This design was run with modified .lib files in place of the original ASAP7 PDK's. Gate delays, capacitances and power were changed (see the excerpt below), so these are not the results of the original ASAP7. The PDK's .lef, .gds and wire RC files are unchanged.

<file path="src/rtl/stopwatch_counter_pkg.sv">
// Shared state encoding and BCD digit limits for the stopwatch counter.
package stopwatch_pkg;

  typedef enum logic [1:0] {
    IDLE  = 2'd0,
    RUN   = 2'd1,
    PAUSE = 2'd2
  } state_t;

  localparam int DIGIT_MAX = 9;
  localparam int SEC_T_MAX = 5;

endpackage

</file>
<file path="src/rtl/stopwatch_counter_bcd_digit.sv">
// One BCD digit of the stopwatch: counts 0..MAX on inc, wraps to 0 and
// raises a combinational carry for the next digit in the same cycle.
module bcd_digit #(
  parameter int MAX = 9,
  parameter int W   = 4
) (
  input  logic         clk_in,
  input  logic         res,
  input  logic         clr,
  input  logic         inc,
  output logic [W-1:0] value,
  output logic         carry
);

  localparam logic [W-1:0] MAX_V = W'(MAX);

  logic [W-1:0] r_value;

  always_ff @(posedge clk_in) begin
    if (!res || clr) begin
      r_value <= '0;
    end else if (inc) begin
      r_value <= (r_value == MAX_V) ? '0 : r_value + W'(1);
    end
  end

  assign value = r_value;
  assign carry = inc & (r_value == MAX_V);

endmodule

</file>
<file path="src/rtl/stopwatch_counter.sv">
// Stopwatch mm:ss.cc counter driven by the 100 Hz tick, with run/pause/clear FSM.
// Optional lap hold display enabled by defining STOPWATCH_LAP_EN.
module stopwatch_counter
  import stopwatch_pkg::*;
#(
  parameter int SYNC_STAGES = 2,
  parameter int MAX_MIN_T   = 5
) (
  input  logic       clk_in,
  input  logic       res,
  input  logic       tick_in,
  input  logic       start_stop,
  input  logic       clear,
  input  logic       lap,
  output logic       running,
  output logic [2:0] min_t,
  output logic [3:0] min_u,
  output logic [2:0] sec_t,
  output logic [3:0] sec_u,
  output logic [3:0] cs_t,
  output logic [3:0] cs_u,
  output logic [1:0] o_dbg_state
);

  logic [SYNC_STAGES-1:0] r_sync;
  logic                   r_edge;
  logic                   w_tick_pulse;
  state_t                 r_state;
  logic                   r_running;
  logic                   w_count;
  logic                   w_clr;
  logic                   w_c_cs_u, w_c_cs_t, w_c_sec_u, w_c_sec_t, w_c_min_u;
  logic                   w_unused_carry;
  logic [2:0]             w_min_t, w_sec_t;
  logic [3:0]             w_min_u, w_sec_u, w_cs_t, w_cs_u;
  logic [21:0]            w_live;

  // tick_in is treated as data: synchronise, then detect its rising edge only
  always_ff @(posedge clk_in) begin
    if (!res) begin
      r_sync <= '0;
      r_edge <= 1'b0;
    end else begin
      r_sync <= {r_sync[SYNC_STAGES-2:0], tick_in};
      r_edge <= r_sync[SYNC_STAGES-1];
    end
  end

  assign w_tick_pulse = r_sync[SYNC_STAGES-1] & ~r_edge;

  always_ff @(posedge clk_in) begin
    if (!res) begin
      r_state   <= IDLE;
      r_running <= 1'b0;
    end else begin
      case (r_state)
        IDLE: if (start_stop) begin
          r_state   <= RUN;
          r_running <= 1'b1;
        end
        RUN: if (start_stop) begin
          r_state   <= PAUSE;
          r_running <= 1'b0;
        end
        PAUSE: if (start_stop) begin
          r_state   <= RUN;
          r_running <= 1'b1;
        end else if (clear) begin
          r_state   <= IDLE;
          r_running <= 1'b0;
        end
        default: begin
          r_state   <= IDLE;
          r_running <= 1'b0;
        end
      endcase
    end
  end

  // Decisions use the state at the start of the cycle, so a tick that lands
  // with start_stop in RUN is still counted before the pause takes effect.
  assign w_count = (r_state == RUN) & w_tick_pulse;
  assign w_clr   = (r_state == PAUSE) & clear & ~start_stop;

  bcd_digit #(.MAX(DIGIT_MAX), .W(4)) u_cs_u (
    .clk_in(clk_in), .res(res), .clr(w_clr), .inc(w_count),
    .value(w_cs_u), .carry(w_c_cs_u));
  bcd_digit #(.MAX(DIGIT_MAX), .W(4)) u_cs_t (
    .clk_in(clk_in), .res(res), .clr(w_clr), .inc(w_c_cs_u),
    .value(w_cs_t), .carry(w_c_cs_t));
  bcd_digit #(.MAX(DIGIT_MAX), .W(4)) u_sec_u (
    .clk_in(clk_in), .res(res), .clr(w_clr), .inc(w_c_cs_t),
    .value(w_sec_u), .carry(w_c_sec_u));
  bcd_digit #(.MAX(SEC_T_MAX), .W(3)) u_sec_t (
    .clk_in(clk_in), .res(res), .clr(w_clr), .inc(w_c_sec_u),
    .value(w_sec_t), .carry(w_c_sec_t));
  bcd_digit #(.MAX(DIGIT_MAX), .W(4)) u_min_u (
    .clk_in(clk_in), .res(res), .clr(w_clr), .inc(w_c_sec_t),
    .value(w_min_u), .carry(w_c_min_u));
  bcd_digit #(.MAX(MAX_MIN_T), .W(3)) u_min_t (
    .clk_in(clk_in), .res(res), .clr(w_clr), .inc(w_c_min_u),
    .value(w_min_t), .carry(w_unused_carry));

  assign w_live = {w_min_t, w_min_u, w_sec_t, w_sec_u, w_cs_t, w_cs_u};

`ifdef STOPWATCH_LAP_EN
  logic        r_lap_hold;
  logic [21:0] r_snap;

  // First lap in RUN freezes the display; the next lap in any state releases it
  always_ff @(posedge clk_in) begin
    if (!res || w_clr) begin
      r_lap_hold <= 1'b0;
      r_snap     <= '0;
    end else if (lap) begin
      if (r_lap_hold) begin
        r_lap_hold <= 1'b0;
      end else if (r_state == RUN) begin
        r_lap_hold <= 1'b1;
        r_snap     <= w_live;
      end
    end
  end

  assign {min_t, min_u, sec_t, sec_u, cs_t, cs_u} = r_lap_hold ? r_snap : w_live;
`else
  logic w_unused_lap;
  assign w_unused_lap = lap;
  assign {min_t, min_u, sec_t, sec_u, cs_t, cs_u} = w_live;
`endif

  assign running     = r_running;
  assign o_dbg_state = r_state;

endmodule

</file>
<file path="config.mk">
export PLATFORM = asap7
export DESIGN_NAME = stopwatch_counter
export DESIGN_NICKNAME = d
export VERILOG_FILES = /design/src/rtl/stopwatch_counter_pkg.sv /design/src/rtl/stopwatch_counter_bcd_digit.sv /design/src/rtl/stopwatch_counter.sv
export SDC_FILE = /design/constraint.sdc
export NUM_CORES = 1
export LEC_CHECK = 0
export BUFFER_PORTS_ARGS = -buffer_cell BUFx2_ASAP7_75t_R
export CAP_MARGIN = 20
export CORE_MARGIN = 1.2
export CORE_UTILIZATION = 56
export CORNER = WC
export DETAILED_ROUTE_END_ITERATION = 10
export GPL_ROUTABILITY_DRIVEN = 1
export PLACE_DENSITY = 0.81
export RECOVER_POWER = 100
export SLEW_MARGIN = 5
export SYNTH_ARGS = -nofsm -noshare
export SYNTH_HDL_FRONTEND = slang
export SYNTH_SLANG_ARGS = --single-unit
export TNS_END_PERCENT = 50
export WC_NLDM_LIB_FILES = /design/modified/asap7sc7p5t_AO_RVT_SS_nldm_211120.lib /design/modified/asap7sc7p5t_INVBUF_RVT_SS_nldm_220122.lib /design/modified/asap7sc7p5t_OA_RVT_SS_nldm_211120.lib /design/modified/asap7sc7p5t_SIMPLE_RVT_SS_nldm_211120.lib /design/modified/asap7sc7p5t_SEQ_RVT_SS_nldm_220123.lib
</file>
<file path="constraint.sdc">
# times in ps, capacitances in fF
create_clock -name clk_in -period 410 [get_ports clk_in]
set_input_delay 20.5 -clock clk_in [delete_from_list [all_inputs] [get_ports clk_in]]
set_output_delay 20.5 -clock clk_in [all_outputs]
set_load 1 [all_outputs]
</file>
<file path="asap7_excerpts/config.mk">
# Excerpt of asap7/config.mk
# A value set with ?= is a default, which the design's own settings replace.
export DONT_USE_CELLS          = *x1p*_ASAP7* *xp*_ASAP7*
export DONT_USE_CELLS          += SDF* ICG*
export MIN_ROUTING_LAYER       ?= M2
export MIN_CLK_ROUTING_LAYER   ?= M4
export MAX_ROUTING_LAYER       ?= M7
</file>
<file path="asap7_excerpts/tech.lef">
# Excerpt of asap7/lef/asap7_tech_1x_201209.lef
LAYER M2
  TYPE ROUTING ;
  DIRECTION HORIZONTAL ;
  WIDTH 0.018 ;
  PITCH 0.045 0.036 ;
END M2
LAYER M3
  TYPE ROUTING ;
  DIRECTION VERTICAL ;
  PITCH 0.036 ;
  WIDTH 0.018 ;
END M3
LAYER M4
  TYPE ROUTING ;
  DIRECTION HORIZONTAL ;
  PITCH 0.048 ;
  WIDTH 0.024 ;
END M4
LAYER M5
  TYPE ROUTING ;
  DIRECTION VERTICAL ;
  PITCH 0.048 ;
  WIDTH 0.024 ;
END M5
LAYER M6
  TYPE ROUTING ;
  DIRECTION HORIZONTAL ;
  PITCH 0.064 ;
  WIDTH 0.032 ;
END M6
LAYER M7
  TYPE ROUTING ;
  DIRECTION VERTICAL ;
  PITCH 0.064 ;
  WIDTH 0.032 ;
  TYPE ROUTING ;
  DIRECTION VERTICAL ;
END M7
# Excerpt of asap7/lef/asap7sc7p5t_28_R_1x_220121a.lef
SITE asap7sc7p5t
  CLASS CORE ;
  SIZE 0.054 BY 0.270 ;
END asap7sc7p5t
</file>
<file path="asap7_excerpts/setRC.tcl">
# Excerpt of asap7/setRC.tcl
# kohm/um and fF/um, for estimates until the routed wires are extracted.
set_layer_rc -layer M2 -resistance 4.62311E-02 -capacitance 1.84542E-01
set_layer_rc -layer M3 -resistance 3.63251E-02 -capacitance 1.53955E-01
set_layer_rc -layer M4 -resistance 2.03083E-02 -capacitance 1.89434E-01
set_layer_rc -layer M5 -resistance 1.93005E-02 -capacitance 1.71593E-01
set_layer_rc -layer M6 -resistance 1.18619E-02 -capacitance 1.76146E-01
set_layer_rc -layer M7 -resistance 1.25311E-02 -capacitance 1.47030E-01
set_wire_rc -signal -resistance 3.23151E-02 -capacitance 1.73323E-01
set_wire_rc -clock -resistance 5.13971E-02 -capacitance 1.44549E-01
</file>
<file path="asap7_excerpts/modified/cells.lib">
/* modified .lib (not the original values) */
/* An excerpt, not the whole library; the values are the modified ones that the flow read. Cells:
   for some kinds of gate, the type with the most total area after synthesis (run 1). It also covers
   part of the worst setup path after synthesis (run 1). Delay tables are given for some arcs of
   that path, cut to the rows and columns near its slews and loads. The other tables are samples,
   cut to their first index points. All files have the units and conditions of the first. Everything
   else is left out. */
/* /design/modified/asap7sc7p5t_AO_RVT_SS_nldm_211120.lib (modified) */
library (asap7sc7p5t_AO_RVT_SS_nldm_211120) {
  delay_model : table_lookup;
  capacitive_load_unit (1,ff);
  leakage_power_unit : "1pW";
  time_unit : "1ps";
  voltage_unit : "1V";
  input_threshold_pct_fall : 50;
  input_threshold_pct_rise : 50;
  nom_voltage : 0.63;
  output_threshold_pct_fall : 50;
  output_threshold_pct_rise : 50;
  slew_lower_threshold_pct_fall : 10;
  slew_lower_threshold_pct_rise : 10;
  slew_upper_threshold_pct_fall : 90;
  slew_upper_threshold_pct_rise : 90;
  lu_table_template (delay_template_7x7_x1) {
    variable_1 : input_net_transition;
    variable_2 : total_output_net_capacitance;
  }
  cell (AO21x1_ASAP7_75t_R) {
    area : 0.08748;
    leakage_power () {
      value : 1228.59;
    }
    pin (Y) {
      direction : output;
      function : "(A1 * A2) + (B)";
      timing () {
        related_pin : "A1";
        timing_sense : positive_unate;
        timing_type : combinational;
        cell_rise (delay_template_7x7_x1) {
          index_1 ("5, 10, 20");
          index_2 ("0.72, 1.44, 2.88");
          values ( \
            "16.4354, 19.9327, 26.3762", \
            "17.2764, 20.7758, 27.2183", \
            "18.9031, 22.3797, 28.8243" \
          );
        }
      }
    }
    pin (A1) {
      direction : input;
      capacitance : 0.45791;
      rise_capacitance : 0.45791;
      fall_capacitance : 0.451283;
    }
    pin (A2) {
      direction : input;
      capacitance : 0.470144;
      rise_capacitance : 0.469932;
      fall_capacitance : 0.470144;
    }
    pin (B) {
      direction : input;
      capacitance : 0.470935;
      rise_capacitance : 0.467553;
      fall_capacitance : 0.470935;
    }
  }
}
/* /design/modified/asap7sc7p5t_INVBUF_RVT_SS_nldm_220122.lib (modified) */
library (asap7sc7p5t_INVBUF_RVT_SS_nldm_211120) {
  lu_table_template (delay_template_7x7_x1) {
    variable_1 : input_net_transition;
    variable_2 : total_output_net_capacitance;
  }
  cell (BUFx6f_ASAP7_75t_R) {
    area : 0.1458;
    leakage_power () {
      value : 5487.98;
    }
    pin (Y) {
      direction : output;
      function : "A";
      timing () {
        related_pin : "A";
        timing_sense : positive_unate;
        timing_type : combinational;
        cell_fall (delay_template_7x7_x1) {
          index_1 ("20, 40");
          index_2 ("5.76, 11.52, 23.04");
          values ( \
            "22.2128, 26.1083, 33.005", \
            "26.9764, 30.8514, 37.7235" \
          );
        }
      }
    }
    pin (A) {
      direction : input;
      capacitance : 1.08566;
      rise_capacitance : 1.08566;
      fall_capacitance : 1.08448;
    }
  }
  cell (INVx2_ASAP7_75t_R) {
    area : 0.05832;
    leakage_power () {
      value : 834.443;
    }
    pin (Y) {
      direction : output;
      function : "!A";
    }
    pin (A) {
      direction : input;
      capacitance : 0.998424;
      rise_capacitance : 0.998424;
      fall_capacitance : 0.996885;
    }
  }
  cell (INVx3_ASAP7_75t_R) {
    area : 0.0729;
    pin (Y) {
      direction : output;
      function : "!A";
      timing () {
        related_pin : "A";
        timing_sense : negative_unate;
        timing_type : combinational;
        cell_fall (delay_template_7x7_x1) {
          index_1 ("40, 80");
          index_2 ("1.44, 2.88, 5.76, 11.52");
          values ( \
            "14.6625, 19.1271, 25.7007, 35.614", \
            "19.5926, 25.7654, 35.2934, 48.9335" \
          );
        }
      }
    }
    pin (A) {
      direction : input;
      capacitance : 1.47795;
      rise_capacitance : 1.47795;
      fall_capacitance : 1.47582;
    }
  }
}
/* /design/modified/asap7sc7p5t_OA_RVT_SS_nldm_211120.lib (modified) */
library (asap7sc7p5t_OA_RVT_SS_nldm_211120) {
  lu_table_template (delay_template_7x7_x1) {
    variable_1 : input_net_transition;
    variable_2 : total_output_net_capacitance;
  }
  power_lut_template (power_template_7x7_x1) {
    variable_1 : input_transition_time;
    variable_2 : total_output_net_capacitance;
  }
  cell (OA21x2_ASAP7_75t_R) {
    area : 0.10206;
    leakage_power () {
      value : 1422.54;
    }
    pin (Y) {
      direction : output;
      function : "(A1 * B) + (A2 * B)";
      internal_power () {
        related_pin : "B";
        when : "(!A1 * A2)";
        rise_power (power_template_7x7_x1) {
          index_1 ("5, 10");
          index_2 ("1.44, 2.88");
          values ( \
            "0.130771, 0.136516", \
            "0.128942, 0.134484" \
          );
        }
      }
    }
    pin (A1) {
      direction : input;
      capacitance : 0.451444;
      rise_capacitance : 0.447331;
      fall_capacitance : 0.451444;
    }
    pin (A2) {
      direction : input;
      capacitance : 0.477773;
      rise_capacitance : 0.477773;
      fall_capacitance : 0.477088;
    }
    pin (B) {
      direction : input;
      capacitance : 0.467815;
      rise_capacitance : 0.467815;
      fall_capacitance : 0.462481;
    }
  }
  cell (OAI21x1_ASAP7_75t_R) {
    area : 0.11664;
    pin (Y) {
      direction : output;
      function : "(!A1 * !A2) + (!B)";
      timing () {
        related_pin : "A1";
        timing_sense : negative_unate;
        timing_type : combinational;
        cell_rise (delay_template_7x7_x1) {
          index_1 ("5, 10, 20, 40");
          index_2 ("0.72, 1.44");
          values ( \
            "11.6363, 15.237", \
            "12.7226, 16.3062", \
            "15.0523, 18.6449", \
            "19.1666, 23.4307" \
          );
        }
      }
    }
    pin (A1) {
      direction : input;
      capacitance : 0.904851;
      rise_capacitance : 0.904851;
      fall_capacitance : 0.896262;
    }
    pin (A2) {
      direction : input;
      capacitance : 0.769443;
      rise_capacitance : 0.769443;
      fall_capacitance : 0.767799;
    }
    pin (B) {
      direction : input;
      capacitance : 1.02745;
      rise_capacitance : 1.02664;
      fall_capacitance : 1.02745;
    }
  }
}
/* /design/modified/asap7sc7p5t_SIMPLE_RVT_SS_nldm_211120.lib (modified) */
library (asap7sc7p5t_SIMPLE_RVT_SS_nldm_211120) {
  lu_table_template (delay_template_7x7_x1) {
    variable_1 : input_net_transition;
    variable_2 : total_output_net_capacitance;
  }
  power_lut_template (power_template_7x7_x1) {
    variable_1 : input_transition_time;
    variable_2 : total_output_net_capacitance;
  }
  cell (AND2x2_ASAP7_75t_R) {
    area : 0.08748;
    leakage_power () {
      value : 1851.94;
    }
    pin (Y) {
      direction : output;
      function : "(A * B)";
      timing () {
        related_pin : "A";
        timing_sense : positive_unate;
        timing_type : combinational;
        cell_rise (delay_template_7x7_x1) {
          index_1 ("5, 10, 20");
          index_2 ("1.44, 2.88");
          values ( \
            "19.8321, 23.8087", \
            "20.8315, 24.8061", \
            "22.6675, 26.6297" \
          );
        }
      }
      internal_power () {
        related_pin : "B";
        rise_power (power_template_7x7_x1) {
          index_1 ("5, 10, 20");
          index_2 ("1.44, 2.88, 5.76");
          values ( \
            "0.184668, 0.192714, 0.19986", \
            "0.18241, 0.189923, 0.197264", \
            "0.177687, 0.184645, 0.191577" \
          );
        }
      }
    }
    pin (A) {
      direction : input;
      capacitance : 0.487771;
      rise_capacitance : 0.487771;
      fall_capacitance : 0.476498;
    }
    pin (B) {
      direction : input;
      capacitance : 0.534523;
      rise_capacitance : 0.533978;
      fall_capacitance : 0.534523;
    }
  }
  cell (NAND2x1_ASAP7_75t_R) {
    area : 0.08748;
    leakage_power () {
      value : 1081.09;
    }
    pin (Y) {
      direction : output;
      function : "(!A) + (!B)";
      timing () {
        related_pin : "A";
        timing_sense : negative_unate;
        timing_type : combinational;
        cell_rise (delay_template_7x7_x1) {
          index_1 ("5, 10, 20");
          index_2 ("0.72, 1.44");
          values ( \
            "10.5673, 13.9181", \
            "11.7281, 15.1076", \
            "14.2255, 17.5846" \
          );
        }
      }
    }
    pin (A) {
      direction : input;
      capacitance : 0.73067;
      rise_capacitance : 0.73067;
      fall_capacitance : 0.705012;
    }
    pin (B) {
      direction : input;
      capacitance : 0.730311;
      rise_capacitance : 0.730238;
      fall_capacitance : 0.730311;
    }
  }
  cell (NOR2x1_ASAP7_75t_R) {
    area : 0.08748;
    leakage_power () {
      value : 852.094;
    }
    pin (Y) {
      direction : output;
      function : "(!A * !B)";
      timing () {
        related_pin : "A";
        timing_sense : negative_unate;
        timing_type : combinational;
        cell_rise (delay_template_7x7_x1) {
          index_1 ("5, 10");
          index_2 ("0.72, 1.44");
          values ( \
            "9.06405, 12.0866", \
            "10.1249, 13.1699" \
          );
        }
      }
    }
    pin (A) {
      direction : input;
      capacitance : 0.893195;
      rise_capacitance : 0.867437;
      fall_capacitance : 0.893195;
    }
    pin (B) {
      direction : input;
      capacitance : 0.907871;
      rise_capacitance : 0.907871;
      fall_capacitance : 0.906234;
    }
  }
  cell (OR4x1_ASAP7_75t_R) {
    area : 0.10206;
    leakage_power () {
      value : 712.736;
    }
    pin (Y) {
      direction : output;
      function : "(A) + (B) + (C) + (D)";
      timing () {
        related_pin : "C";
        timing_sense : positive_unate;
        timing_type : combinational;
        cell_fall (delay_template_7x7_x1) {
          index_1 ("20, 40");
          index_2 ("0.72, 1.44, 2.88");
          values ( \
            "41.6774, 46.1554, 53.3253", \
            "44.132, 48.6065, 55.7849" \
          );
        }
      }
    }
    pin (A) {
      direction : input;
      capacitance : 0.637086;
      rise_capacitance : 0.637086;
      fall_capacitance : 0.633846;
    }
    pin (B) {
      direction : input;
      capacitance : 0.586362;
      rise_capacitance : 0.579003;
      fall_capacitance : 0.586362;
    }
    pin (C) {
      direction : input;
      capacitance : 0.581731;
      rise_capacitance : 0.572639;
      fall_capacitance : 0.581731;
    }
    pin (D) {
      direction : input;
      capacitance : 0.603688;
      rise_capacitance : 0.592585;
      fall_capacitance : 0.603688;
    }
  }
  cell (XNOR2x2_ASAP7_75t_R) {
    area : 0.16038;
    leakage_power () {
      value : 2361.57;
    }
    pin (Y) {
      direction : output;
      function : "(A * B) + (!A * !B)";
      timing () {
        related_pin : "A";
        timing_sense : positive_unate;
        timing_type : combinational;
        when : "B";
        cell_rise (delay_template_7x7_x1) {
          index_1 ("5, 10");
          index_2 ("1.44, 2.88, 5.76");
          values ( \
            "24.1694, 28.6299, 36.3368", \
            "25.1725, 29.6345, 37.3422" \
          );
        }
      }
    }
    pin (A) {
      direction : input;
      capacitance : 1.01045;
      rise_capacitance : 1.00954;
      fall_capacitance : 1.01045;
    }
    pin (B) {
      direction : input;
      capacitance : 0.961846;
      rise_capacitance : 0.961846;
      fall_capacitance : 0.866486;
    }
  }
}
/* /design/modified/asap7sc7p5t_SEQ_RVT_SS_nldm_220123.lib (modified) */
library (asap7sc7p5t_SEQ_RVT_SS_nldm_220123) {
  lu_table_template (delay_template_7x7) {
    variable_1 : input_net_transition;
    variable_2 : total_output_net_capacitance;
  }
  power_lut_template (passive_power_template_7x1) {
    variable_1 : input_transition_time;
  }
  cell (DFFHQNx1_ASAP7_75t_R) {
    area : 0.2916;
    leakage_power () {
      value : 1951.91;
    }
    pin (QN) {
      direction : output;
      function : "IQN";
      timing () {
        related_pin : "CLK";
        timing_sense : non_unate;
        timing_type : rising_edge;
        cell_rise (delay_template_7x7) {
          index_1 ("5, 10");
          index_2 ("2.88, 5.76");
          values ( \
            "76.5802, 94.7359", \
            "78.1349, 96.2873" \
          );
        }
      }
    }
    pin (CLK) {
      direction : input;
      capacitance : 0.375176;
      rise_capacitance : 0.375116;
      fall_capacitance : 0.375176;
      internal_power () {
        when : "(!D * !QN)";
        fall_power (passive_power_template_7x1) {
          index_1 ("5, 10");
          values ( \
            "0.591206, 0.588451" \
          );
        }
      }
    }
    pin (D) {
      direction : input;
      capacitance : 0.44077;
      rise_capacitance : 0.44077;
      fall_capacitance : 0.435672;
    }
    ff (IQN,IQNN) {
      clocked_on : "CLK";
      next_state : "!D";
    }
  }
}
</file>
(results with the modified .lib)
# Word level (Yosys, flattened, before mapping)
# Index checks and enable logic that the tools add are counted.
[word_totals]
reg_bits = 28
out_inout_bits = 25
wordCells = 58
[op_classes]
addsub = 6
n_eq_ne = 11
muxes = 16
n_bitwise = 11
n_reduce_logical = 4
[op_table]
columns = ["operator", "n"]
rows = [
  ["4-bit by 1-bit adder with 4-bit output (second input constant)", 4],
  ["4-bit equality test (second input constant)", 4],
  ["4-bit two-way mux", 4],
  ["1-bit bitwise AND", 9],
  ["2-bit two-way mux", 4],
  ["3-bit by 1-bit adder with 3-bit output (second input constant)", 2],
  ["3-bit equality test (second input constant)", 2],
  ["3-bit two-way mux", 2],
  ["2-bit case mux with 3 select lines", 1],
  ["1-bit two-way mux", 4],
  ["2-bit inequality test (second input constant)", 2],
  ["3-bit inequality test (second input constant)", 1],
  ["1-bit case mux with 3 select lines", 1],
  ["3-bit AND reduction", 1],
  ["2-bit by 1-bit equality test with 1-bit output (second input constant)", 1],
  ["2-bit equality test (second input constant)", 1],
  ["2-bit logical NOT", 1],
  ["1-bit inverter", 2],
  ["1-bit logical NOT", 1],
  ["1-bit logical OR", 1],
]

# Longest topological paths before layout
# Gate-level depths: netlist (run 1).
[depth]
ltp_word = 8
depth_mapped = 8

# Cells and area by module
# A second synthesis (run 1) with hierarchy kept.
[hier_totals]
hier_cells = 170
hier_area_um2 = 21.797
[modules_own_cells]
columns = ["mod", "instances", "cells_per_inst", "area_each_um2"]
rows = [
  ["bcd_digit at u_cs_t ...", 4, 27, 3.383],
  ["bcd_digit at u_min_t ...", 2, 19, 2.595],
  ["stopwatch_counter", 1, 24, 3.076],
]

# Worst setup path before layout (run 1)
# OpenSTA, ideal clock, no wires.
[synth_timing]
path_kind = "register to register"
start = "reg u_cs_u.r_value[1], in the netlist u_cs_u.value[1]"
end = "reg u_min_u.r_value[0], in the netlist u_min_u.value[0]"
arrival_ps = 279.2
path_slack_ps = 108.0
path_stages_with_launch = 8
n_path_buf = 2
period_less_slack_ps = 302.0
path_cell_list = "DFFHQNx1 -> INVx3 -> OR4x1 -> OR4x1 -> BUFx6f -> OAI21x1 -> OA211x2 -> BUFx3"
[synth_via]
elab_chain_len = 5
[synth_rtl]
columns = ["element", "line", "source"]
rows = [
  ["from (decl)", "stopwatch_counter_bcd_digit.sv:17", "logic [W-1:0] r_value;"],
  ["from (signal assigned)", "stopwatch_counter_bcd_digit.sv:23", "r_value <= (r_value == MAX_V) ? '0 : r_value + W'(1);"],
  ["4-bit equality test", "stopwatch_counter_bcd_digit.sv:28", "assign carry = inc & (r_value == MAX_V);"],
  ["1-bit bitwise AND (4 in a row)", "stopwatch_counter_bcd_digit.sv:28", ""],
  ["to (signal assigned)", "stopwatch_counter_bcd_digit.sv:23", ""],
  ["to (decl)", "stopwatch_counter_bcd_digit.sv:17", ""],
]
# No other way between the ends.
# A chain may end at the register's enable or synchronous reset.

# Final worst setup path (run 1)
[layout_timing]
start = "reg u_sec_u.r_value[1], in the netlist u_sec_u.value[1]"
end = "reg u_min_t.r_value[2], in the netlist u_min_t.value[2]"
[layout_via]
elab_chain_len = 4
[layout_rtl]
columns = ["element", "line"]
rows = [
  ["from (decl)", "stopwatch_counter_bcd_digit.sv:17"],
  ["from (signal assigned)", "stopwatch_counter_bcd_digit.sv:23"],
  ["4-bit equality test", "stopwatch_counter_bcd_digit.sv:28"],
  ["1-bit bitwise AND (3 in a row)", "stopwatch_counter_bcd_digit.sv:28"],
  ["to (signal assigned)", "stopwatch_counter_bcd_digit.sv:23"],
  ["to (decl)", "stopwatch_counter_bcd_digit.sv:17"],
]
# No other way between the ends.

# Use of the excerpt's cells after synthesis (run 1)
[synth_cell_usage]
columns = ["cell_type", "n", "total_area_um2"]
rows = [
  ["DFFHQNx1", 27, 7.873],
  ["AND2x2", 13, 1.137],
  ["OA21x2", 11, 1.123],
  ["OR4x1", 9, 0.919],
  ["AO21x1", 10, 0.875],
  ["NAND2x1", 9, 0.787],
  ["XNOR2x2", 4, 0.642],
  ["NOR2x1", 7, 0.612],
  ["BUFx6f", 4, 0.583],
  ["INVx2", 10, 0.583],
  ["OAI21x1", 5, 0.583],
  ["INVx3", 4, 0.292],
  ["other types (18)", 67, 6.138],
  ["total", 180, 22.147],
]

# Slew, load and delay along the worst setup path after synthesis (run 1)
# OpenSTA, ideal clock, no wires.
[synth_launch]
path_kind = "register to register"
launch_clock_arrival_ps = 0.0
[synth_arcs]
columns = ["cell_type", "arc", "edge_in_out", "in_slew_ps", "load_cap_fF", "arc_delay_ps", "out_arrival_ps"]
rows = [
  ["DFFHQNx1", "CLK->QN", "rise->rise", 0.0, 4.38, 84.5, 84.5],
  ["INVx3", "A->Y", "rise->fall", 67.7, 3.09, 24.4, 108.8],
  ["OR4x1", "C->Y", "fall->fall", 25.8, 1.17, 45.2, 154.0],
  ["OR4x1", "B->Y", "fall->fall", 19.5, 1.72, 45.7, 199.8],
  ["BUFx6f", "A->Y", "fall->fall", 23.3, 6.64, 23.6, 223.4],
  ["OAI21x1", "A1->Y", "fall->rise", 12.8, 0.32, 11.4, 234.7],
  ["OA211x2", "B->Y", "rise->rise", 17.3, 0.57, 29.5, 264.2],
  ["BUFx3", "A->Y", "rise->rise", 12.7, 0.44, 15.1, 279.2],
]
[synth_path_end]
arrival_ps = 279.2
required_ps = 387.3
path_slack_ps = 108.0

(results with the modified .lib)
==> results of run 1 <==
[worst min path at each step]
stage / start / endpoint / slack [ps] / cells past startpoint
2_1_floorplan: res / r_edge / 24 / 1
3_3_place_gp: tick_in / r_sync[0] / 42 / 2
3_5_place_dp: tick_in / r_sync[0] / 42 / 2
4_1_cts: start_stop / o_dbg_state[0] / 3 / 3
5_1_grt: start_stop / o_dbg_state[0] / 1 / 3
6_report: start_stop / o_dbg_state[0] / 4 / 3
[per-layer routing]
| layer | wire length, um | up-vias | track usage [%] |
|---|---|---|---|
| M4 | 39 | 15 | 2.74 |
| M5 | 12 | 0 | 1.45 |
| M2 | 144 | 827 | 12.8 |
| M7 | 0 | - | 0 |
| M3 | 206 | 108 | 15.2 |
| M6 | 0 | 0 | 0 |
| M1 | - | 671 | - |
[cells in the mapped netlist]
cell type	count	area, um^2
AND2x2	13	1.14
AND3x1	12	1.05
AND4x1	6	0.612
AND4x2	2	0.233
AND5x1	4	0.467
AO21x1	10	0.875
AO32x1	1	0.117
AOI21x1	6	0.700
BUFx12f	1	0.262
BUFx2	4	0.292
BUFx3	1	0.0875
BUFx6f	4	0.583
DFFHQNx1	27	7.87
INVx1	12	0.525
INVx2	10	0.583
INVx3	4	0.292
INVx4	1	0.0875
INVx5	1	0.102
INVx8	1	0.146
NAND2x1	9	0.787
NOR2x1	7	0.612
OA211x2	1	0.117
OA21x2	11	1.12
OAI21x1	5	0.583
OR2x2	1	0.0875
OR3x1	9	0.787
OR4x1	9	0.919
OR4x2	1	0.117
OR5x1	3	0.350
XNOR2x2	4	0.642
[final cells by class]
| cell class | count | area (um^2) |
|---|---|---|
| multi-input cells | 114 | 11.3 |
| flip-flops and latches | 27 | 7.87 |
| fillers | 206 | 12.2 |
| well taps | 44 | 1.28 |
| repair buffers | 34 | 2.48 |
| clock buffers | 4 | 0.292 |
| inverters | 29 | 1.47 |
[cell families after synthesis]
| logic type | synth area share [%] |
|---|---|
| AND/OR/NAND/NOR | 32.3 |
| flip-flops | 35.5 |
| XOR/XNOR | 2.90 |
| AO/OA/AOI/OAI | 15.9 |
| buffers and inverters | 13.4 |
[flip-flops by register name, indices dropped and copies added, names as in the netlist]
name           cells
u_sec_u.value      4
u_cs_t.value       4
u_min_t.value      3
u_min_u.value      4
u_sec_t.value      3
r_sync             2
u_cs_u.value       4
o_dbg_state        2
r_edge             1
[timing repair]
| item | CTS | global route |
|---|---|---|
| hold buffers | 5 | 0 |
| hold endpoints to repair | 10 | 0 |
| setup buffers | 0 | 0 |
[critical path, cell delays in order, from the launching register on]
cell	delay [ps]
DFFHQNx1	101
INVx1	44
OR4x1	43
OR4x1	74
OR4x1	50
AOI21x1	11
[cells in the final DEF (no fill, tap or decap), types with 2 or more instances in the layout]
cell type | netlist | final
AND4x2 | 2 | 2
NAND2x1 | 9 | 9
AND3x1 | 12 | 12
DFFHQNx1 | 27 | 27
OR4x1 | 9 | 9
INVx1 | 12 | 26
OR3x1 | 9 | 9
AND4x1 | 6 | 6
NOR2x1 | 7 | 7
AND2x2 | 13 | 13
AOI21x1 | 6 | 6
OAI21x1 | 5 | 5
AND5x1 | 4 | 4
XNOR2x2 | 4 | 4
BUFx2 | 4 | 38
OA21x2 | 11 | 11
AO21x1 | 10 | 10
OR5x1 | 3 | 3
[power by group]
group | internal [mW] | leakage (nW) | switching, mW
clock network | 0.00896 | 3.66 | 0.0156
registers | 0.0807 | 42.6 | 0.000568
logic | 0.00287 | 212 | 0.00288
total | 0.0925 | 258 | 0.0190
==> impl_summary.log, run 1 <==
[metrics] Post-Place Setup Slack: 75.2 ps
[metrics] final clock skew: 5.56 ps
[metrics] fraction of final layout cells sized beyond drive strength 1: 35.6%
[metrics] half-perimeter wire length of the detailed placement result: 322 um
[metrics] depth of the worst register-to-register path: 5
[metrics] smallest setup slack after layout: 66.2 ps
[metrics] Syn Std Cell Area: 22.1 um^2
[metrics] DRC marker count from the first detailed-route iteration: 49
[metrics] Worst setup startpoint: u_sec_u.value[1]
[metrics] mean routed wirelength per cell: 1.60 um
[metrics] boundary pin count: 31
[metrics] number of hold violations in the final report: 0
[metrics] floorplan core area: 36.9 um^2
[metrics] setup total negative slack: 0 ps
[metrics] via count of the first global-routing pass: 1611
[metrics] insertion delay to the later sink of the worst-skew pair: 49 ps
[metrics] Seq cells post-synth: 27
[metrics] DP Area: 24.3 um^2
[metrics] crit path capture: u_min_t.value[2]
[metrics] global-route wire length before repair: 674 um
[metrics] residual DRC count: 0
[metrics] total routed wirelength: 404 um
[metrics] Layout Cell Area excl Fill: 24.7 um^2
[metrics] Antenna Cells: 0
[metrics] synthesis-to-layout area growth: 11.6%
[metrics] hold slack final: 3.85 ps
[metrics] number of nets still failing antenna checks after routing: 0
[metrics] Final setup viols: 0
[metrics] unrepaired setup endpoints after global routing: false
[metrics] Max Buffers Root-to-Sink: 2
[metrics] worst vdd ir: 0.00237 V
[metrics] Worst Setup Path Type: flop to flop
[metrics] final max-slew violation count: 0
[metrics] element type at the critical path end: flop
[metrics] leak pwr: 258 nW
[metrics] Post-Syn Instances: 180
[metrics] H-Tree Depth: 1
[metrics] CP Data Arrival Time: 375 ps
[metrics] final cycle utilization of the critical path: 83.8%
[metrics] fraction of the yosys area taken by sequential cells: 35.5%
[metrics] CP required: 441 ps
[metrics] pin count of the biggest net entering global routing: 20
[metrics] Die H: 8.69 um
[metrics] detailed-route vias per instance: 6.43
[metrics] count of maximum capacitance violations: 0
[metrics] end-of-flow core utilization: 67.0%
[metrics] Tot GR Track Use: 6.71%
[metrics] clock period minus final worst setup slack: 344 ps
[metrics] number of buffers created by CTS: 3
[metrics] final weighted congestion in routability-driven placement: 0.477
[metrics] CTS root buffer: BUFx2
[metrics] TritonCTS clock tree: built
[metrics] port bufs: 29
[metrics] number of synthesis warnings: 1
[metrics] post-synthesis cell type count: 30
[metrics] Hold/Removal Path Class: primary input to flop
[metrics] Initial Utilization: 60.0%
[metrics] number of search-and-repair iterations in the first detailed-routing pass: 2
[metrics] measured slew at the worst slew-check pin: 112 ps
[metrics] Net Count, Synth: 186
[metrics] P per Cell Area: 4520 nW/um^2
[metrics] clk slew on worst S/H paths: 43 ps
[metrics] filler-free cell count of the finished design: 252
[metrics] # nets final: 215
[metrics] Crit Reg-Reg Endpoint: u_min_t.value[2]
[metrics] critical register-to-register path startpoint: u_sec_u.value[1]
[metrics] # rows: 22
[metrics] instance count after placement with tap cells included: 243
[metrics] die area: 75.5 um^2
[metrics] mean instance size in the synthesized netlist: 0.123 um^2
[metrics] Max Clk Rate: 2910 MHz
[metrics] outcome: finished clean
[metrics] die boundary width: 8.69 um
[metrics] relative slew slack: 65.1%
[metrics] nature of the critical path startpoint: flop
[metrics] overall overflow remaining after global route: 0
[metrics] Vias: 1621
[metrics] total power: 0.112 mW
[metrics] cells resized by post-CTS repair: 0
[metrics] CP max FO: 11
[metrics] Num Clock Sinks: 27
[metrics] setup slack, reg-to-reg: 66 ps
Note: power is estimated with default switching activity, not from simulation.
==> run 2, diff against run 1 <==
- clock period: 410 -> 320 ps (I/O delays scaled with it)
(results with the modified .lib)
==> run 2 against run 1 <==
Compared with the run above: clock power up 70%; worst setup slack worse by 56 ps; via count up 6.9%; first-iteration DRC count down 24%; critical path depth up 1; power up 38%; clock-buffer cell count unchanged; non-clock buffer count up 14; critical path type unchanged; largest cell class unchanged; largest power group unchanged.
==> impl_summary.log, run 2 (synthesis results as in run 1) <==
[metrics] CP required: 370 ps
[metrics] commonest non-fill, non-tap cell in the layout: BUFx2
[metrics] number of hold violations in the final report: 0
[metrics] overall overflow remaining after global route: 0
[metrics] # nets final: 229
[metrics] Max Clk Rate: 3230 MHz
[metrics] Final setup viols: 0
[metrics] nature of the critical path startpoint: flop
[metrics] H-Tree Depth: 1
[metrics] Layout Cell Area excl Fill: 26.0 um^2
[metrics] CP bufs+invs: 2
[metrics] setup slack, reg-to-reg: 10 ps
[metrics] total routed wirelength: 425 um
[metrics] cell breakdown of the critical path: INVx8 -> OR4x1 -> OR4x1 -> BUFx3 -> OA21x2 -> OA21x2
[metrics] number of nets still failing antenna checks after routing: 0
[metrics] floorplan core area: 36.9 um^2
[metrics] final weighted congestion in routability-driven placement: 0.487
[metrics] Worst Setup Path Type: flop to flop
[metrics] combinational group share of total power: 5.6%
[metrics] unrepaired setup endpoints after global routing: false
[metrics] Vias: 1733
[metrics] count of maximum capacitance violations: 0
[metrics] CP Data Arrival Time: 360 ps
[metrics] residual DRC count: 0
[metrics] global-route wire length before repair: 710 um
[metrics] element type at the critical path end: flop
[metrics] portion of total power attributed to sequential cells: 67.4%
[metrics] end-of-flow core utilization: 70.5%
[metrics] half-perimeter wire length of the detailed placement result: 337 um
[metrics] Max Buffers Root-to-Sink: 2
[metrics] die area: 75.5 um^2
[metrics] boundary pin count: 31
[metrics] die boundary width: 8.69 um
[metrics] clock period minus final worst setup slack: 310 ps
[metrics] synthesis-to-layout area growth: 17.4%
[metrics] P per Cell Area: 5930 nW/um^2
[metrics] Hold/Removal Path Class: primary input to flop
[metrics] via count of the first global-routing pass: 1705
[metrics] mean routed wirelength per cell: 1.60 um
[metrics] Tot GR Track Use: 6.99%
[metrics] final clock skew: 5.25 ps
[metrics] measured slew at the worst slew-check pin: 77.9 ps
[metrics] Antenna Cells: 0
[metrics] count of filler cells inserted in the layout: 228
[metrics] fraction of final layout cells sized beyond drive strength 1: 39.6%
[metrics] top library cells by usage in the layout, fill and taps aside: BUFx2 (42), DFFHQNx1 (27), INVx1 (25), AND2x2 (13), AND3x1 (12)
[metrics] Initial Utilization: 60.0%
[metrics] slowest cell on the critical path: DFFHQNx1
[metrics] clock network fraction of total power: 27.0%
[metrics] switching part of the total power: 16.7%
[metrics] CP max FO: 8
[metrics] final cycle utilization of the critical path: 96.8%
[metrics] Die H: 8.69 um
[metrics] Num Clock Sinks: 27
[metrics] internal power component: 0.128 mW
[metrics] detailed-route vias per instance: 6.52
[metrics] Top Family by Delay on Critical Path: simple AND/OR/NAND/NOR gates
[metrics] switching power total: 0.0257 mW
[metrics] insertion delay to the later sink of the worst-skew pair: 50 ps
[metrics] relative slew slack: 75.7%
[metrics] pin count of the biggest net entering global routing: 16
[metrics] CTS root buffer: BUFx2
[metrics] DP Area: 25.3 um^2
[metrics] outcome: finished clean
[metrics] longest individual stage delay on the worst path: 100 ps
[metrics] clk slew on worst S/H paths: 44 ps
[metrics] postcts setup bufs: 0
[metrics] number of buffers created by CTS: 3
[metrics] DRC marker count from the first detailed-route iteration: 37
[metrics] number of search-and-repair iterations in the first detailed-routing pass: 3
[metrics] setup total negative slack: 0 ps
[metrics] port bufs: 29
[metrics] leak pwr: 287 nW
[metrics] # rows: 22
[metrics] TritonCTS clock tree: built
[metrics] final max-slew violation count: 0
[metrics] worst vdd ir: 0.00212 V
[run 2: cell types whose count changed in the layout (fill, tap and decap cells not counted), sizes merged]
| cell | before | now |
|---|---|---|
| BUF | 38 | 52 |
[run 2: metrics by stage]
step           setup WS (ps)  power, mW  hold slack [ps]  instances
6_report                10.2      0.154             13.9        266
5_1_grt                 2.59      0.157             12.3        266
4_1_cts                 11.0      0.155             1.22        265
3_5_place_dp            16.1      0.116             37.6        254
3_3_place_gp            21.3      0.116             37.2        254
2_1_floorplan           18.0      0.113             19.8        180
[run 2: worst register-to-register path, delay by kind of cell (launching register included)]
family	cells	stage delay (ps)
buf+inv	2	52
compound gates	2	46
simple gates	2	113
flops	1	100
[run 2: layer usage]
layer,global-route usage [%],wire [um],up-vias
M1,-,-,699
M2,14.3,157,920
M3,15.2,217,97
M4,2.15,36,17
M5,1.95,13,0
M6,0,0,0
M7,0,0,-
[run 2: power by group through the flow]
stage          sequential [mW]  clock, mW  combinational [mW]
2_1_floorplan            0.108          0             0.00503
3_3_place_gp             0.108          0             0.00720
3_5_place_dp             0.108          0             0.00733
4_1_cts                  0.104     0.0419             0.00857
5_1_grt                  0.104     0.0444             0.00917
6_report                 0.104     0.0416             0.00863
[run 2: area by class of cell]
type,count,area [um^2],area share [%]
multi-input combinational,114,11.3,43.5
sequential,27,7.87,30.3
timing repair buffer,48,3.63,14.0
inverter,29,1.49,5.72
clock buffer,4,0.423,1.63
tap,44,1.28,4.94
[run 2: final timing paths]
path                                 startpoint                to  depth (start not counted)
worst max-delay path            u_cs_u.value[2]  u_min_t.value[0]                          6
worst max register to register  u_cs_u.value[2]  u_min_t.value[0]                          6
worst min-delay path                 start_stop    o_dbg_state[0]                          4
worst min register to register        r_sync[0]         r_sync[1]                          1
[run 2: repair_timing]
item,4_1_cts,5_1_grt
hold endpoints to repair,10,2
hold buffers,7,1
resized for setup,0,0
==> run 3, diff against run 2 <==
- ABC_AREA: unset -> 1
(results with the modified .lib)
==> run 3 against run 2 <==
Compared with the run above: sequential share of layout area shrank 1.4 points; critical path type unchanged; critical endpoint unchanged; highest routed layer unchanged; clock-buffer cell count is 1 lower; utilization fell by 1.6 points; combinational power increased by 7.1%; worst hold slack lost 12 ps; largest cell class unchanged; worst setup slack improved by 29 ps; global-route usage decreased by 0.73 points; synthesized cell count rose by 7.2%.
==> impl_summary.log, run 3 <==
[metrics] outcome: finished clean
[metrics] number of nets still failing antenna checks after routing: 0
[metrics] insertion delay to the later sink of the worst-skew pair: 51 ps
[metrics] share of flip-flops with an asynchronous set or reset: 0%
[metrics] port bufs: 29
[metrics] M2 usage in global routing: 12.4%
[metrics] Max Clk Rate: 3560 MHz
[metrics] commonest register cell after synthesis: DFFHQNx1
[metrics] Syn Std Cell Area: 23.4 um^2
[metrics] unrepaired setup endpoints after global routing: false
[metrics] wire length on M2: 145 um
[metrics] clock period minus final worst setup slack: 281 ps
[metrics] global routing M3 resource utilization: 13.9%
[metrics] main area contributors after synthesis: DFFHQNx1 (34%), NAND2x1 (11%), NOR2x1 (9.7%)
[metrics] Seq cells post-synth: 27
[metrics] via count of the first global-routing pass: 1641
[metrics] Worst Setup Path Type: flop to flop
[metrics] CTS root buffer: BUFx2
[metrics] pin count of the biggest net entering global routing: 18
[metrics] mean routed wirelength per cell: 1.37 um
[metrics] most frequent cells after synthesis: NAND2x1 (30), DFFHQNx1 (27), NOR2x1 (26), AOI21x1 (17), INVx1 (16)
[metrics] Tot GR Track Use: 6.25%
[metrics] hold slack final: 2.04 ps
[metrics] Post-Place Setup Slack: 61.9 ps
[metrics] postcts setup bufs: 0
[metrics] TritonCTS clock tree: built
[metrics] detailed-route vias per instance: 5.77
[metrics] die boundary width: 8.86 um
[metrics] final max-slew violation count: 0
[metrics] H-Tree Depth: 1
[metrics] fraction of the yosys area taken by sequential cells: 33.6%
[metrics] Post-Syn Instances: 193
[metrics] CP required: 355 ps
[metrics] end-of-flow core utilization: 68.8%
[metrics] Sequential cell area: 7.87 um^2
[metrics] worst vdd ir: 0.00241 V
[metrics] floorplan core area: 39.6 um^2
[metrics] element type at the critical path end: flop
[metrics] count of maximum capacitance violations: 0
[metrics] # rows: 23
[metrics] leak pwr: 268 nW
[metrics] measured slew at the worst slew-check pin: 88.9 ps
[metrics] relative slew slack: 72.2%
[metrics] P per Cell Area: 5340 nW/um^2
[metrics] total power: 0.146 mW
[metrics] post-synth top area share: 33.6%
[metrics] setup total negative slack: 0 ps
[metrics] smallest setup slack after layout: 38.9 ps
[metrics] synthesis-to-layout area growth: 16.4%
[metrics] final weighted congestion in routability-driven placement: 0.489
[metrics] clk slew on worst S/H paths: 49 ps
[metrics] post-synthesis cell type count: 24
[metrics] final clock skew: 7.15 ps
[metrics] mean instance size in the synthesized netlist: 0.121 um^2
[metrics] DRC marker count from the first detailed-route iteration: 6
[metrics] total routed wirelength: 382 um
[metrics] top library cells by usage in the layout, fill and taps aside: BUFx2 (40), NAND2x1 (32), INVx1 (28), DFFHQNx1 (27), NOR2x1 (26)
[metrics] Max Buffers Root-to-Sink: 2
[metrics] half-perimeter wire length of the detailed placement result: 299 um
[metrics] boundary pin count: 31
[metrics] number of search-and-repair iterations in the first detailed-routing pass: 3
[metrics] Vias: 1611
[metrics] overall overflow remaining after global route: 0
[metrics] number of synthesis warnings: 1
[metrics] residual DRC count: 0
[metrics] fraction of final layout cells sized beyond drive strength 1: 27.9%
[metrics] die area: 78.6 um^2
[metrics] number of buffers created by CTS: 3
[metrics] Num Clock Sinks: 27
[metrics] Initial Utilization: 59.1%
[metrics] top-count cell post-synth: NAND2x1
[metrics] number of hold violations in the final report: 0
[metrics] Die H: 8.86 um
[metrics] cell type contributing the most total cell area after synthesis: DFFHQNx1
[metrics] GR peak layer: M3
[metrics] M3 Routed Length: 201 um
[metrics] count of filler cells inserted in the layout: 216
[metrics] Final setup viols: 0
[metrics] commonest non-fill, non-tap cell in the layout: BUFx2
[metrics] global-route wire length before repair: 661 um
[metrics] final cycle utilization of the critical path: 87.9%
[metrics] amount of wire on M4 after detailed routing: 25 um
[metrics] multi-input combinational cell area: 13.2 um^2
[metrics] CP Data Arrival Time: 317 ps
[metrics] # nets final: 240
[metrics] Antenna Cells: 0
[metrics] Net Count, Synth: 199
[metrics] M4 demand-to-capacity share in global routing: 2.10%
[metrics] Hold/Removal Path Class: primary input to flop
[metrics] nature of the critical path startpoint: flop
[metrics] CP max FO: 8
[run 3: repair_timing]
item	in CTS	in global routing
hold buffers	7	1
gates resized for setup	0	0
setup endpoints to repair	0	0
hold endpoints to repair	5	1
[run 3: worst max-delay path: stages, from the launching register on]
cell	delay (ps)
DFFHQNx1	90
INVx1	41
NOR2x1	16
NAND2x1	16
NOR3x1	22
NAND3x1	47
OAI21x1	22
AOI21x1	11
[run 3: report_power, final]
| part | internal [mW] | switching, mW | total (mW) |
|---|---|---|---|
| logic | 0.00442 | 0.00459 | 0.00924 |
| clock network | 0.00974 | 0.0224 | 0.0321 |
| registers | 0.103 | 0.000836 | 0.104 |
[run 3: kinds of logic (layout without fill, tap and decap cells)]
kind of cell | count (synthesis) | in the layout | synth area share, %
AOI/OAI and AO/OA | 39 | 39 | 17.5
xor gates and xnor gates | 2 | 2 | 1.37
buffers and inverters | 36 | 76 | 8.85
DFF | 27 | 27 | 33.6
and+or+nand+nor | 89 | 89 | 38.6
[run 3: routing by layer]
layer	share of wire (%)	vias to the layer above
M7	0	-
M6	0	0
M5	2.4	0
M4	6.5	20
M3	53	59
M2	38	844
M1	-	688
[run 3: final timing paths]
kind                                    endpoint  cells after the start             from  slack, ps
worst min register to register         r_sync[1]                      1        r_sync[0]         55
worst min-delay path                      r_edge                      4              res          2
worst max-delay path            u_min_t.value[0]                      7  u_cs_t.value[2]         39
worst max register to register  u_min_t.value[0]                      7  u_cs_t.value[2]         39
[run 3: area by class of cell]
type | instances | share of cell area, %
Clock buffer | 3 | 0.803
Clock inverter | 1 | 0.321
Inverter | 34 | 6.10
Multi-Input combinational cell | 130 | 48.5
Sequential cell | 27 | 28.9
Tap cell | 46 | 4.93
Timing Repair Buffer | 38 | 10.4
[run 3: stage by stage]
| stage | instances | area [um^2] |
|---|---|---|
| 3_5_place_dp | 267 | 26.8 |
| 4_1_cts | 278 | 27.6 |
| 6_report | 279 | 27.2 |
| 5_1_grt | 279 | 27.2 |
| 3_3_place_gp | 267 | 26.8 |
| 2_1_floorplan | 193 | 23.4 |
